<file path="src/rtl/xdma_usr_irq_ctrl.sv">
// xdma_usr_irq_ctrl: AXI4-Lite register block on the XDMA BAR port giving the host
// interrupt status, write-1-to-clear pulses, usr_irq_ack status and per-source edge counters.
// Ports: clk/sys_rst (async, active-high); s_axil_* AXI4-Lite slave (12-bit address, 32-bit data);
//        xdma_usr_irq_req/usr_irq_ack in from the request generator / XDMA IP;
//        intr_clr/intr_clr_vld out, a one-cycle clear pulse per written CLEAR bit.
module xdma_usr_irq_ctrl #(
  parameter int          INTR_COUNT = 7,
  parameter logic [31:0] VERSION    = 32'h0001_0000
) (
  input  logic                  clk,
  input  logic                  sys_rst,
  input  logic [11:0]           s_axil_awaddr,
  input  logic                  s_axil_awvalid,
  output logic                  s_axil_awready,
  input  logic [31:0]           s_axil_wdata,
  input  logic [3:0]            s_axil_wstrb,
  input  logic                  s_axil_wvalid,
  output logic                  s_axil_wready,
  output logic [1:0]            s_axil_bresp,
  output logic                  s_axil_bvalid,
  input  logic                  s_axil_bready,
  input  logic [11:0]           s_axil_araddr,
  input  logic                  s_axil_arvalid,
  output logic                  s_axil_arready,
  output logic [31:0]           s_axil_rdata,
  output logic [1:0]            s_axil_rresp,
  output logic                  s_axil_rvalid,
  input  logic                  s_axil_rready,
  input  logic [INTR_COUNT-1:0] xdma_usr_irq_req,
  input  logic [INTR_COUNT-1:0] usr_irq_ack,
  output logic [INTR_COUNT-1:0] intr_clr,
  output logic [INTR_COUNT-1:0] intr_clr_vld
);

  // Word offsets (byte address >> 2)
  localparam logic [9:0] A_STATUS  = 10'h000;
  localparam logic [9:0] A_CLEAR   = 10'h001;
  localparam logic [9:0] A_ACK     = 10'h002;
  localparam logic [9:0] A_CNT_CLR = 10'h004;
  localparam logic [9:0] A_VERSION = 10'h007;
  localparam logic [9:0] A_CNT0    = 10'h010;

  typedef enum logic {W_IDLE, W_RESP} w_state_t;
  typedef enum logic {R_IDLE, R_DATA} r_state_t;

  // Responses are always OKAY
  assign s_axil_bresp = 2'b00;
  assign s_axil_rresp = 2'b00;

  // ---------------------------------------------------------------------------
  // Write FSM
  // ---------------------------------------------------------------------------
  w_state_t    w_state, w_state_nx;
  logic        aw_done, aw_done_nx;
  logic        w_done, w_done_nx;
  logic [11:0] wr_addr, wr_addr_nx;
  logic [31:0] wr_data, wr_data_nx;
  logic        awready_nx, wready_nx, bvalid_nx;
  logic        wr_fire;
  logic [11:0] act_addr;
  logic [31:0] act_data;
  logic        aw_hs, w_hs;

  assign aw_hs = s_axil_awvalid & s_axil_awready;
  assign w_hs  = s_axil_wvalid & s_axil_wready;

  // The register action may fire on the same edge as the last handshake, so
  // take address/data from the bus when that channel is completing right now.
  assign act_addr = aw_done ? wr_addr : s_axil_awaddr;
  assign act_data = w_done ? wr_data : s_axil_wdata;

  always_comb begin
    w_state_nx = w_state;
    aw_done_nx = aw_done;
    w_done_nx  = w_done;
    wr_addr_nx = wr_addr;
    wr_data_nx = wr_data;
    awready_nx = 1'b0;
    wready_nx  = 1'b0;
    bvalid_nx  = 1'b0;
    wr_fire    = 1'b0;
    case (w_state)
      W_IDLE: begin
        if (aw_hs) begin
          aw_done_nx = 1'b1;
          wr_addr_nx = s_axil_awaddr;
        end
        if (w_hs) begin
          w_done_nx  = 1'b1;
          wr_data_nx = s_axil_wdata;
        end
        if (aw_done_nx && w_done_nx) begin
          wr_fire    = 1'b1;
          w_state_nx = W_RESP;
          bvalid_nx  = 1'b1;
        end else begin
          awready_nx = ~aw_done_nx;
          wready_nx  = ~w_done_nx;
        end
      end
      W_RESP: begin
        if (s_axil_bready) begin
          w_state_nx = W_IDLE;
          aw_done_nx = 1'b0;
          w_done_nx  = 1'b0;
          awready_nx = 1'b1;
          wready_nx  = 1'b1;
        end else begin
          bvalid_nx = 1'b1;
        end
      end
    endcase
  end

  always_ff @(posedge clk or posedge sys_rst) begin
    if (sys_rst) begin
      w_state        <= W_IDLE;
      aw_done        <= 1'b0;
      w_done         <= 1'b0;
      wr_addr        <= '0;
      wr_data        <= '0;
      s_axil_awready <= 1'b0;
      s_axil_wready  <= 1'b0;
      s_axil_bvalid  <= 1'b0;
    end else begin
      w_state        <= w_state_nx;
      aw_done        <= aw_done_nx;
      w_done         <= w_done_nx;
      wr_addr        <= wr_addr_nx;
      wr_data        <= wr_data_nx;
      s_axil_awready <= awready_nx;
      s_axil_wready  <= wready_nx;
      s_axil_bvalid  <= bvalid_nx;
    end
  end

  logic clear_fire, cnt_clr_fire;
  assign clear_fire   = wr_fire && (act_addr[11:2] == A_CLEAR);
  assign cnt_clr_fire = wr_fire && (act_addr[11:2] == A_CNT_CLR);

  always_ff @(posedge clk or posedge sys_rst) begin
    if (sys_rst) begin
      intr_clr     <= '0;
      intr_clr_vld <= '0;
    end else if (clear_fire) begin
      intr_clr     <= act_data[INTR_COUNT-1:0];
      intr_clr_vld <= act_data[INTR_COUNT-1:0];
    end else begin
      intr_clr     <= '0;
      intr_clr_vld <= '0;
    end
  end

  // ---------------------------------------------------------------------------
  // ACK status and edge counters
  // ---------------------------------------------------------------------------
  logic [INTR_COUNT-1:0]       ack_q;
  logic [INTR_COUNT-1:0]       req_d;
  logic [INTR_COUNT-1:0]       rise;
  logic [INTR_COUNT-1:0][31:0] cnt_all;

  assign rise = xdma_usr_irq_req & ~req_d;

  // Sticky while the request stays high; drops the cycle after req is low.
  always_ff @(posedge clk or posedge sys_rst) begin
    if (sys_rst) begin
      ack_q <= '0;
      req_d <= '0;
    end else begin
      ack_q <= (ack_q | usr_irq_ack) & xdma_usr_irq_req;
      req_d <= xdma_usr_irq_req;
    end
  end

  for (genvar g = 0; g < INTR_COUNT; g++) begin : g_cnt
    logic [31:0] cnt;
    // A clear coinciding with an edge counts that edge.
    always_ff @(posedge clk or posedge sys_rst) begin
      if (sys_rst)
        cnt <= '0;
      else if (cnt_clr_fire)
        cnt <= rise[g] ? 32'd1 : 32'd0;
      else if (rise[g] && (cnt != 32'hFFFF_FFFF))
        cnt <= cnt + 32'd1;
      else
        cnt <= cnt;
    end
    assign cnt_all[g] = cnt;
  end

  // ---------------------------------------------------------------------------
  // Read FSM
  // ---------------------------------------------------------------------------
  r_state_t    r_state, r_state_nx;
  logic        arready_nx, rvalid_nx;
  logic [31:0] rdata_nx;
  logic [31:0] rd_mux;

  always_comb begin
    rd_mux = '0;
    case (s_axil_araddr[11:2])
      A_STATUS:  rd_mux[INTR_COUNT-1:0] = xdma_usr_irq_req;
      A_ACK:     rd_mux[INTR_COUNT-1:0] = ack_q;
      A_VERSION: rd_mux = VERSION;
      default: begin
        for (int i = 0; i < INTR_COUNT; i++)
          if (s_axil_araddr[11:2] == A_CNT0 + 10'(i))
            rd_mux = cnt_all[i];
      end
    endcase
  end

  always_comb begin
    r_state_nx = r_state;
    arready_nx = 1'b0;
    rvalid_nx  = 1'b0;
    rdata_nx   = s_axil_rdata;
    case (r_state)
      R_IDLE: begin
        if (s_axil_arvalid && s_axil_arready) begin
          r_state_nx = R_DATA;
          rvalid_nx  = 1'b1;
          rdata_nx   = rd_mux;
        end else begin
          arready_nx = 1'b1;
        end
      end
      R_DATA: begin
        if (s_axil_rready) begin
          r_state_nx = R_IDLE;
          arready_nx = 1'b1;
        end else begin
          rvalid_nx = 1'b1;
        end
      end
    endcase
  end

  always_ff @(posedge clk or posedge sys_rst) begin
    if (sys_rst) begin
      r_state        <= R_IDLE;
      s_axil_arready <= 1'b0;
      s_axil_rvalid  <= 1'b0;
      s_axil_rdata   <= '0;
    end else begin
      r_state        <= r_state_nx;
      s_axil_arready <= arready_nx;
      s_axil_rvalid  <= rvalid_nx;
      s_axil_rdata   <= rdata_nx;
    end
  end

  // Byte lanes, sub-word address bits and upper data bits carry no meaning here.
  logic unused_bits;
  assign unused_bits = ^{s_axil_wstrb, s_axil_araddr[1:0], act_addr[1:0], act_data};

endmodule

</file>
<file path="config.mk">
export PLATFORM = ihp-sg13g2
export DESIGN_NAME = xdma_usr_irq_ctrl
export DESIGN_NICKNAME = d
export VERILOG_FILES = /design/src/rtl/xdma_usr_irq_ctrl.sv
export SDC_FILE = /design/constraint.sdc
export NUM_CORES = 1
export LEC_CHECK = 0
export BUFFER_PORTS_ARGS = -buffer_cell sg13g2_buf_2
export CORE_MARGIN = 20
export CORE_UTILIZATION = 60
export DETAILED_ROUTE_END_ITERATION = 10
export PLACE_DENSITY = 0.81
export SYNTH_ARGS = -nofsm -noshare
export SYNTH_HDL_FRONTEND = slang
export SYNTH_SLANG_ARGS = --single-unit
</file>
<file path="constraint.sdc">
create_clock -name clk -period 7.9 [get_ports clk]
set_clock_uncertainty 0.05 [all_clocks]
set_input_delay 1.58 -clock clk [delete_from_list [all_inputs] [get_ports clk]]
set_output_delay 1.58 -clock clk [all_outputs]
set_load 0.05 [all_outputs]
</file>
==> impl_metrics.env, run 1 <==
export IMPL_status="completed"
export IMPL_pin_count=136
export IMPL_synth_area_per_cell_um2=15.5
export IMPL_rrSetupSlack_ns=5.03
export IMPL_vias=17000
export IMPL_p_int_mw=3.28
export IMPL_min_period_ns=3.99
export IMPL_slew_headroom_pct=70.5
export IMPL_path_cells="buf_2 > nor3_1 > nand4_1 > a221oi_1 > buf_1 > buf_1 > buf_1 > a21oi_2 > or2_1 > buf_1 > o21ai_1"
export IMPL_track_usage_pct=12.4
export IMPL_insertion_delay_ns=0.31
export IMPL_ys_top_cells_by_count="301 x dfrbpq_1, 287 x o21ai_1, 204 x buf_1"
export IMPL_tns_ns=0
export IMPL_portBuffers=98
export IMPL_rsz0062_at_grt="no"
export IMPL_powerDensity_mw_per_mm2=118
export IMPL_slowest_delay_ns=0.65
export IMPL_dp_hpwl_um=60700
export IMPL_routed_wl_um=77800
export IMPL_synth_top_area_share_pct=42.0
export IMPL_p_total_mw=4.13
export IMPL_nWellTaps=0
export IMPL_diodes=0
export IMPL_critPathArrivalTime_ns=4.11
export IMPL_switchingPower_uw=848
export IMPL_initial_core_util_pct=61.1
export IMPL_drv_fanout=0
export IMPL_cts_setup_buffers=0
export IMPL_grt_max_degree=9
export IMPL_hold_violations=0
export IMPL_coreArea_mm2=0.0575
export IMPL_fp_dieW_um=282
export IMPL_p_comb_share_pct=10.7
export IMPL_clk_pin_slew_ns=0.02
export IMPL_hold_buffers=0
export IMPL_cts_buffers=47
export IMPL_yosysUniqueCellTypes=39
export IMPL_root_buffer="buf_8"
export IMPL_cts_tree="done"
export IMPL_firstDrtPassIters=5
export IMPL_rows=63
export IMPL_fmax_mhz=251
export IMPL_swShare_pct=20.5
export IMPL_clkPwrFrac_pct=30.9
export IMPL_ctsResizeCount=0
export IMPL_yosysMostFrequentCell="dfrbpq_1"
export IMPL_nets=2261
export IMPL_cts_htree_levels=3
export IMPL_min_period_over_period_pct=50.5
export IMPL_syn_to_final_growth_pct=-0.408
export IMPL_cp_end_kind="flop"
export IMPL_leakage_nw=1610
export IMPL_critPathMaxFanout=8
export IMPL_layout_drive_gt1_share_pct=8.39
export IMPL_yosysSeqAreaShare_pct=42.0
export IMPL_fillers=2909
export IMPL_synth_seq_cells=301
export IMPL_synthesis_area_mm2=0.0351
export IMPL_critPathKind="primary input to flop"
export IMPL_ys_flop_type="dfrbpq_1"
export IMPL_min_path_type="flop to flop"
export IMPL_cts_sinks=301
export IMPL_rr_endpoint="g_cnt[0].cnt[13]$_DFFE_PP0P_"
export IMPL_gp_congestion=0.593
export IMPL_start_kind="primary input"
export IMPL_setup_violations=0
export IMPL_worstMarginPinSlew_ns=0.739
export IMPL_grt_pass1_vias=16100
export IMPL_synth_largest_area_cell="dfrbpq_1"
export IMPL_drv_cap=0
export IMPL_ys_warn_count=1
export IMPL_drv_slew=0
export IMPL_vias_per_cell=7.79
export IMPL_antenna_found_initial=0
export IMPL_wl_per_cell_um=35.6
export IMPL_synth_area_leaders="dfrbpq_1 42%, o21ai_1 7.4%, a22oi_1 4.3%"
export IMPL_p_seq_share_pct=58.4
export IMPL_grt_overflow=0
export IMPL_rr_worst_depth=10
export IMPL_path_common_cell="buf_1"
export IMPL_whs_ns=0.256
export IMPL_ir_worst_vdd_v=0.00295
export IMPL_synth_cells=2261
export IMPL_clk_path_buf_depth=3
export IMPL_crit_reg2reg_launch="aw_done$_DFFE_PP0P_"
export IMPL_fp_dieH_um=282
export IMPL_cp_required_ns=8.02
export IMPL_die_area_mm2=0.0795
export IMPL_cp_endpoint="g_cnt[0].cnt[13]$_DFFE_PP0P_"
export IMPL_grt_pass1_wl_um=117000
export IMPL_antenna_left=0
export IMPL_startpoint="s_axil_awaddr[5]"
export IMPL_worst_path_max_delay_cell="a221oi_1"
export IMPL_drc=0
export IMPL_drt_initial_drc_count=1574
-- sequential cells by signal, indices dropped and copies added (netlist names) --
name	flops
s_axil_rdata	32
r_state	1
req_d	7
s_axil_wready	1
aw_done	1
wr_data	7
g_cnt.cnt	224
wr_addr	10
w_state	1
s_axil_arready	1
s_axil_awready	1
ack_q	7
intr_clr_vld	7
w_done	1
-- layout make-up --
class	count	area (um^2)	share of cell area, %
Clock buffer	50	2050	5.86
Inverter	58	316	0.902
Multi-Input combinational cell	1488	15700	44.7
Sequential cell	301	14700	42.1
Tie cell	4	29.0	0.0829
Timing Repair Buffer	280	2210	6.31
-- critical path, delay by kind of cell --
kind | cells | cell delay [ns]
simple gates | 3 | 0.60
buf+inv | 5 | 1.04
compound gates | 3 | 0.87
-- metal layers --
| layer | vias up | track usage [%] | wire length (um) |
|---|---|---|---|
| Metal4 | 48 | 1.66 | 8520 |
| Metal5 | - | 0 | 246 |
| Metal3 | 1108 | 19.6 | 34600 |
| Metal2 | 7918 | 29.7 | 34400 |
| Metal1 | 7920 | - | - |
-- per-stage QoR --
stage | cell area [um^2] | utilization (%) | std cells | worst slack [ns]
after floorplan | 35200 | - | 2264 | 0.986
after global placement | 33000 | 57.3 | 2131 | 3.74
after detailed placement | 33000 | 57.3 | 2131 | 3.68
after CTS | 35000 | 60.9 | 2181 | 4.00
after global routing | 35000 | 60.9 | 2181 | 3.78
final | 35000 | 60.9 | 2181 | 3.91
-- logic make-up after synthesis --
| logic type | Yosys count | synth area share, % |
|---|---|---|
| simple gates | 774 | 21.8 |
| compound gates | 590 | 16.6 |
| buf+inv | 471 | 13.5 |
| flops | 301 | 42.0 |
| mux | 77 | 4.20 |
| xor+xnor | 47 | 1.94 |
| other cells | 1 | 0.0207 |
-- worst min-delay path by stage --
stage | from | to | cells past startpoint
floorplan | g_cnt[2].cnt[31]$_DFFE_PP0P_ | g_cnt[2].cnt[31]$_DFFE_PP0P_ | 2
global placement | s_axil_rdata[3]$_DFFE_PP0P_ | s_axil_rdata[3]$_DFFE_PP0P_ | 2
detailed placement | s_axil_rdata[3]$_DFFE_PP0P_ | s_axil_rdata[3]$_DFFE_PP0P_ | 2
CTS | s_axil_rdata[3]$_DFFE_PP0P_ | s_axil_rdata[3]$_DFFE_PP0P_ | 2
global route | s_axil_rdata[8]$_DFFE_PP0P_ | s_axil_rdata[8]$_DFFE_PP0P_ | 1
finish | s_axil_rdata[8]$_DFFE_PP0P_ | s_axil_rdata[8]$_DFFE_PP0P_ | 1
-- power by group through the flow --
stage / registers [mW] / clock network, mW / logic [mW]
floorplan: 2.40 / 0 / 0.440
global placement: 2.42 / 0 / 0.418
detailed placement: 2.43 / 0 / 0.433
CTS: 2.41 / 1.28 / 0.438
global route: 2.43 / 1.33 / 0.478
finish: 2.42 / 1.28 / 0.441
-- placed cells by master, fill, tap and decap left out, drive strengths merged, types with 57 or more instances in the layout --
| cell type | instances |
|---|---|
| buf | 330 |
| dfrbpq | 301 |
| o21ai | 287 |
| a22oi | 138 |
| a21oi | 113 |
| nor2 | 109 |
| nand3 | 100 |
| nand2 | 97 |
| nand4 | 77 |
| mux2 | 73 |
| nand2b | 66 |
| nand3b | 60 |
| inv | 58 |
| and2 | 57 |
No activity file was read; power rests on OpenSTA's default activity.
==> run 2, diff against run 1 <==
ABC_AREA = 1   (was unset)
CORE_UTILIZATION = 55   (was 60)
PLACE_DENSITY = 0.78   (was 0.81)
clock period = 3.5 ns   (was 7.9 ns; I/O delays follow)
==> impl_metrics.env, run 2 <==
export IMPL_powerDensity_mw_per_mm2=266
export IMPL_drc=0
export IMPL_cp_required_ns=3.64
export IMPL_diodes=0
export IMPL_insertion_delay_ns=0.31
export IMPL_stdcell_area_mm2=0.0365
export IMPL_syn_to_final_growth_pct=9.96
export IMPL_worst_path_max_delay_cell="nand4_1"
export IMPL_grt_pass1_vias=16900
export IMPL_clk_path_buf_depth=3
export IMPL_largest_register_ffs=224
export IMPL_min_period_over_period_pct=94.6
export IMPL_coreArea_mm2=0.0593
export IMPL_final_common_cell="nand2_1"
export IMPL_swShare_pct=21.8
export IMPL_slew_headroom_pct=82.3
export IMPL_track_usage_pct=12.0
export IMPL_yosysUniqueCellTypes=31
export IMPL_hold_buffers=0
export IMPL_grt_pass1_wl_um=116000
export IMPL_startpoint="g_cnt[2].cnt[0]$_DFFE_PP0P_"
export IMPL_grt_overflow=0
export IMPL_tns_ns=0
export IMPL_portBuffers=98
export IMPL_status="completed"
export IMPL_pin_count=136
export IMPL_final_cell_mix="469 x nand2_1, 305 x nor2_1, 301 x dfrbpq_1"
export IMPL_synthesis_area_mm2=0.0332
export IMPL_antenna_left=0
export IMPL_start_kind="flop"
export IMPL_synth_area_per_cell_um2=13.5
export IMPL_p_comb_share_pct=13.3
export IMPL_rrSetupSlack_ns=0.19
export IMPL_worstMarginPinSlew_ns=0.444
export IMPL_synth_area_leaders="dfrbpq_1 44%, nand2_1 10%, nor2_1 6.7%"
export IMPL_gp_congestion=0.560
export IMPL_hold_violations=0
export IMPL_p_int_mw=7.58
export IMPL_ys_flop_type="dfrbpq_1"
export IMPL_fp_dieH_um=286
export IMPL_min_from="g_cnt[2].cnt[2]$_DFFE_PP0P_"
export IMPL_antenna_found_initial=0
export IMPL_root_buffer="buf_8"
export IMPL_drv_fanout=0
export IMPL_max_flop_register="g_cnt.cnt"
export IMPL_slowest_delay_ns=0.22
export IMPL_yosysMostFrequentCell="nand2_1"
export IMPL_rows=64
export IMPL_fp_dieW_um=286
export IMPL_drt_initial_drc_count=1327
export IMPL_ys_top_cells_by_count="470 x nand2_1, 305 x nor2_1, 301 x dfrbpq_1"
export IMPL_firstDrtPassIters=5
export IMPL_vias=17800
export IMPL_initial_core_util_pct=55.9
export IMPL_switchingPower_mw=2.11
export IMPL_synth_cells=2450
export IMPL_routed_wl_um=76100
export IMPL_layout_drive_gt1_share_pct=11.4
export IMPL_drv_slew=0
export IMPL_nWellTaps=0
export IMPL_cp_end_kind="flop"
export IMPL_crit_reg2reg_launch="g_cnt[2].cnt[0]$_DFFE_PP0P_"
export IMPL_clkPwrFrac_pct=29.9
export IMPL_path_cells="nand2_1 > nor3_2 > nand4_1 > nor3_2 > nand4_1 > buf_2 > nor3_2 > nand4_1 > nor3_2 > nand4_1 > nor3_2 > nand4_1 > buf_2 > nor3_2 > nand4_1 > nand2_1 > nand2_1 > buf_4 > buf_2 > nand2_1 > nand2_1"
export IMPL_path_delay_family="simple AND/OR/NAND/NOR gates"
export IMPL_utilization_pct=61.4
export IMPL_finalWorstSetupSlack_ns=0.189
export IMPL_cts_sinks=301
export IMPL_yosysSeqAreaShare_pct=44.5
export IMPL_drv_cap=0
export IMPL_path_buf_inv=4
export IMPL_setup_violations=0
export IMPL_cts_tree="done"
export IMPL_pre_cts_ws_ns=0.138
export IMPL_grt_max_degree=9
export IMPL_min_path_type="flop to flop"
export IMPL_wl_per_cell_um=28.4
export IMPL_leakage_nw=1630
export IMPL_die_area_mm2=0.0815
export IMPL_nets=2762
export IMPL_fmax_mhz=302
export IMPL_vias_per_cell=6.62
export IMPL_synth_largest_area_cell="dfrbpq_1"
export IMPL_synth_top_area_share_pct=44.5
export IMPL_p_total_mw=9.69
export IMPL_rsz0062_at_grt="yes"
export IMPL_critPathMaxFanout=8
export IMPL_ys_warn_count=1
export IMPL_critPathKind="flop to flop"
export IMPL_cts_htree_levels=3
export IMPL_p_seq_share_pct=56.8
export IMPL_cts_buffers=47
export IMPL_place_area_mm2=0.0341
export IMPL_clk_pin_slew_ns=0.03
export IMPL_critPathArrivalTime_ns=3.45
export IMPL_ir_worst_vdd_v=0.00702
export IMPL_dp_hpwl_um=60000
export IMPL_synth_seq_cells=301
export IMPL_min_period_ns=3.31
export IMPL_biggestRegsByFlops="g_cnt.cnt (224), s_axil_rdata (32), wr_addr (10)"
run 2: cell types whose count changed in the layout (fill, tap and decap cells not counted), sizes merged, moves of 134 or more:
| cell | previous run | this run |
|---|---|---|
| o21ai | 287 | 39 |
| nor2 | 109 | 308 |
| inv | 58 | 246 |
| buf | 330 | 464 |
| nand2 | 97 | 520 |
| nor3 | 40 | 204 |
run 2: layout make-up:
cell class / count / area [um^2]
tie: 4 / 29.0
multi-input combinational: 1667 / 14800
clock buffer: 50 / 2050
fill: 3118 / 22900
inverter: 246 / 1350
timing repair buffer: 414 / 3460
sequential: 301 / 14700
run 2: logic make-up after synthesis:
| group | after synthesis | synth area share (%) |
|---|---|---|
| other cells | 1 | 0.0219 |
| mux | 18 | 0.985 |
| flops | 301 | 44.5 |
| simple gates | 1403 | 35.7 |
| compound gates | 225 | 7.05 |
| buf+inv | 481 | 10.8 |
| xor+xnor | 21 | 0.919 |
run 2: power by group through the flow:
stage | registers [mW] | clock network (mW) | logic, mW
floorplan | 5.70 | 0 | 0.739
global placement | 5.52 | 0 | 1.25
detailed placement | 5.54 | 0 | 1.28
CTS | 5.50 | 2.89 | 1.28
global route | 5.54 | 3.01 | 1.40
finish | 5.50 | 2.90 | 1.29
run 2: final timing paths:
kind	end	cells after the start
max	g_cnt[2].cnt[29]$_DFFE_PP0P_	21
min reg2reg	g_cnt[2].cnt[2]$_DFFE_PP0P_	2
max reg2reg	g_cnt[2].cnt[29]$_DFFE_PP0P_	21
min in group asynchronous	wr_addr[2]$_DFFE_PP0P_	2
min	g_cnt[2].cnt[2]$_DFFE_PP0P_	2
max in group asynchronous	g_cnt[3].cnt[22]$_DFFE_PP0P_	6
run 2: worst min-delay path: stages (launching register included):
cell and delay, ns:
dfrbpq_1 0.17, a21oi_1 0.04, a21oi_1 0.03
run 2: per-stage QoR:
step,hold WS (ns),std cells
final,0.231,2682
after global routing,0.239,2682
after CTS,0.232,2649
after detailed placement,0.225,2599
after global placement,0.223,2599
after floorplan,0.211,2453
run 2: what timing repair did:
action                                  in CTS  in global routing
endpoints found under the setup margin       0                174
hold endpoints to repair                     0                  0
setup buffers                                0                 33
gates resized for setup                      0                  5
run 2: routing by layer:
layer,track usage (%),wire length (um),vias up
Metal3,18.4,33000,816
Metal5,0,63,-
Metal1,-,-,8646
Metal2,30.2,36800,8295
Metal4,0.796,6230,10
==> run 3, diff against run 2 <==
CORE_UTILIZATION = 54   (was 55)
PLACE_DENSITY = 0.77   (was 0.78)
==> impl_metrics.env, run 3 (synthesis results as in run 2) <==
export IMPL_status="completed"
export IMPL_min_path_type="flop to flop"
export IMPL_cp_required_ns=3.64
export IMPL_max_flop_register="g_cnt.cnt"
export IMPL_path_buf_inv=3
export IMPL_slew_headroom_pct=82.6
export IMPL_drv_fanout=0
export IMPL_min_period_ns=3.29
export IMPL_layout_drive_gt1_share_pct=11.4
export IMPL_whs_ns=0.234
export IMPL_track_usage_pct=12.0
export IMPL_startpoint="g_cnt[6].cnt[1]$_DFFE_PP0P_"
export IMPL_grt_pass1_vias=17000
export IMPL_grt_pass1_wl_um=117000
export IMPL_gp_congestion=0.566
export IMPL_firstDrtPassIters=7
export IMPL_rrSetupSlack_ns=0.21
export IMPL_grt_overflow=0
export IMPL_rr_worst_depth=25
export IMPL_min_period_over_period_pct=94.0
export IMPL_antenna_left=0
export IMPL_clk_path_buf_depth=3
export IMPL_critPathArrivalTime_ns=3.43
export IMPL_fillers=3185
export IMPL_tns_ns=0
export IMPL_start_kind="flop"
export IMPL_path_common_cell="nand2_2"
export IMPL_drc=0
export IMPL_cts_sinks=301
export IMPL_seq_area_mm2=0.0147
export IMPL_stdcell_area_mm2=0.0366
export IMPL_pin_count=136
export IMPL_ir_worst_vdd_v=0.00563
export IMPL_cp_end_kind="flop"
export IMPL_slowest_delay_ns=0.23
export IMPL_nWellTaps=0
export IMPL_fmax_mhz=304
export IMPL_initial_core_util_pct=55.4
export IMPL_leakage_nw=1640
export IMPL_wl_per_cell_um=28.5
export IMPL_final_common_cell="nand2_1"
export IMPL_min_path_cells=2
export IMPL_path_delay_family="simple AND/OR/NAND/NOR gates"
export IMPL_fp_dieH_um=288
export IMPL_insertion_delay_ns=0.31
export IMPL_hold_buffers=0
export IMPL_multi_input_area_mm2=0.0148
export IMPL_final_cell_mix="467 x nand2_1, 305 x nor2_1, 301 x dfrbpq_1"
export IMPL_hold_violations=0
export IMPL_critPathKind="flop to flop"
export IMPL_worst_path_max_delay_cell="dfrbpq_1"
export IMPL_vias_per_cell=6.64
export IMPL_worstMarginPinSlew_ns=0.437
export IMPL_grt_max_degree=9
export IMPL_cts_tree="done"
export IMPL_nets=2772
export IMPL_routed_wl_um=76700
export IMPL_clk_pin_slew_ns=0.03
export IMPL_portBuffers=98
export IMPL_coreArea_mm2=0.0598
export IMPL_largest_register_ffs=224
export IMPL_drv_cap=0
export IMPL_setup_violations=0
export IMPL_drt_initial_drc_count=1096
export IMPL_rows=64
export IMPL_cts_htree_levels=3
export IMPL_fp_dieW_um=288
export IMPL_diodes=0
export IMPL_syn_to_final_growth_pct=10.5
export IMPL_powerDensity_mw_per_mm2=265
export IMPL_cp_endpoint="g_cnt[6].cnt[23]$_DFFE_PP0P_"
export IMPL_drv_slew=0
export IMPL_crit_reg2reg_launch="g_cnt[6].cnt[1]$_DFFE_PP0P_"
export IMPL_crit_cells=25
export IMPL_biggestRegsByFlops="g_cnt.cnt (224), s_axil_rdata (32), wr_addr (10)"
export IMPL_root_buffer="buf_8"
export IMPL_cts_buffers=47
export IMPL_critPathMaxFanout=8
export IMPL_antenna_found_initial=0
export IMPL_vias=17900
export IMPL_place_area_mm2=0.0344
export IMPL_rr_endpoint="g_cnt[6].cnt[23]$_DFFE_PP0P_"
export IMPL_die_area_mm2=0.0828
export IMPL_dp_hpwl_um=60400
-- run 3: changes by cell type in the layout (fill, tap and decap cells not counted), sizes merged --
cell,before,now
buf,464,474
-- run 3: layer usage --
metal	vias up	global-route usage, %	routed length, um	part of all wire, %
Metal1	8670	-	-	-
Metal2	8321	30.0	36900	48
Metal3	887	18.5	33300	43
Metal4	0	0.762	6500	8.5
Metal5	-	0	0	0
-- run 3: power breakdown --
part           internal [mW]  switching [mW]  total [mW]
logic                  0.453           0.853        1.31
registers               5.27           0.238        5.51
clock network           1.86            1.02        2.89
total                   7.59            2.11        9.70
-- run 3: worst min-delay path by stage --
stage,from,endpoint,slack (ns)
final,g_cnt[4].cnt[2]$_DFFE_PP0P_,g_cnt[4].cnt[2]$_DFFE_PP0P_,0.23
after global routing,g_cnt[4].cnt[2]$_DFFE_PP0P_,g_cnt[4].cnt[2]$_DFFE_PP0P_,0.25
after CTS,g_cnt[4].cnt[2]$_DFFE_PP0P_,g_cnt[4].cnt[2]$_DFFE_PP0P_,0.24
after detailed placement,g_cnt[2].cnt[2]$_DFFE_PP0P_,g_cnt[2].cnt[2]$_DFFE_PP0P_,0.23
after global placement,g_cnt[4].cnt[2]$_DFFE_PP0P_,g_cnt[4].cnt[2]$_DFFE_PP0P_,0.22
after floorplan,g_cnt[2].cnt[2]$_DFFE_PP0P_,g_cnt[2].cnt[2]$_DFFE_PP0P_,0.21
-- run 3: per-stage QoR --
| step | total power, mW | std cells | util [%] | worst slack, ns |
|---|---|---|---|---|
| floorplan | 6.44 | 2453 | - | 0.682 |
| global placement | 6.78 | 2619 | 57.4 | 0.293 |
| detailed placement | 6.84 | 2621 | 57.5 | 0.142 |
| CTS | 9.69 | 2671 | 60.9 | 0.109 |
| global route | 9.96 | 2692 | 61.3 | -0.0452 |
| finish | 9.70 | 2692 | 61.3 | 0.210 |
-- run 3: final cells by class --
type	count	area share, %
tie cells	4	0.0792
repair buffers	424	9.90
multi-input cells	1667	40.5
clock buffers	50	5.60
inverters	246	3.67
flip-flops and latches	301	40.2
-- run 3: timing repair --
item,in CTS,in global routing
setup buffers,0,21
resized for setup,0,10
setup endpoints to repair,0,115
-- run 3: worst min-delay path: stages, from the launching register on --
cell and delay, ns:
dfrbpq_1 0.17, a21oi_1 0.04, nor2b_1 0.03
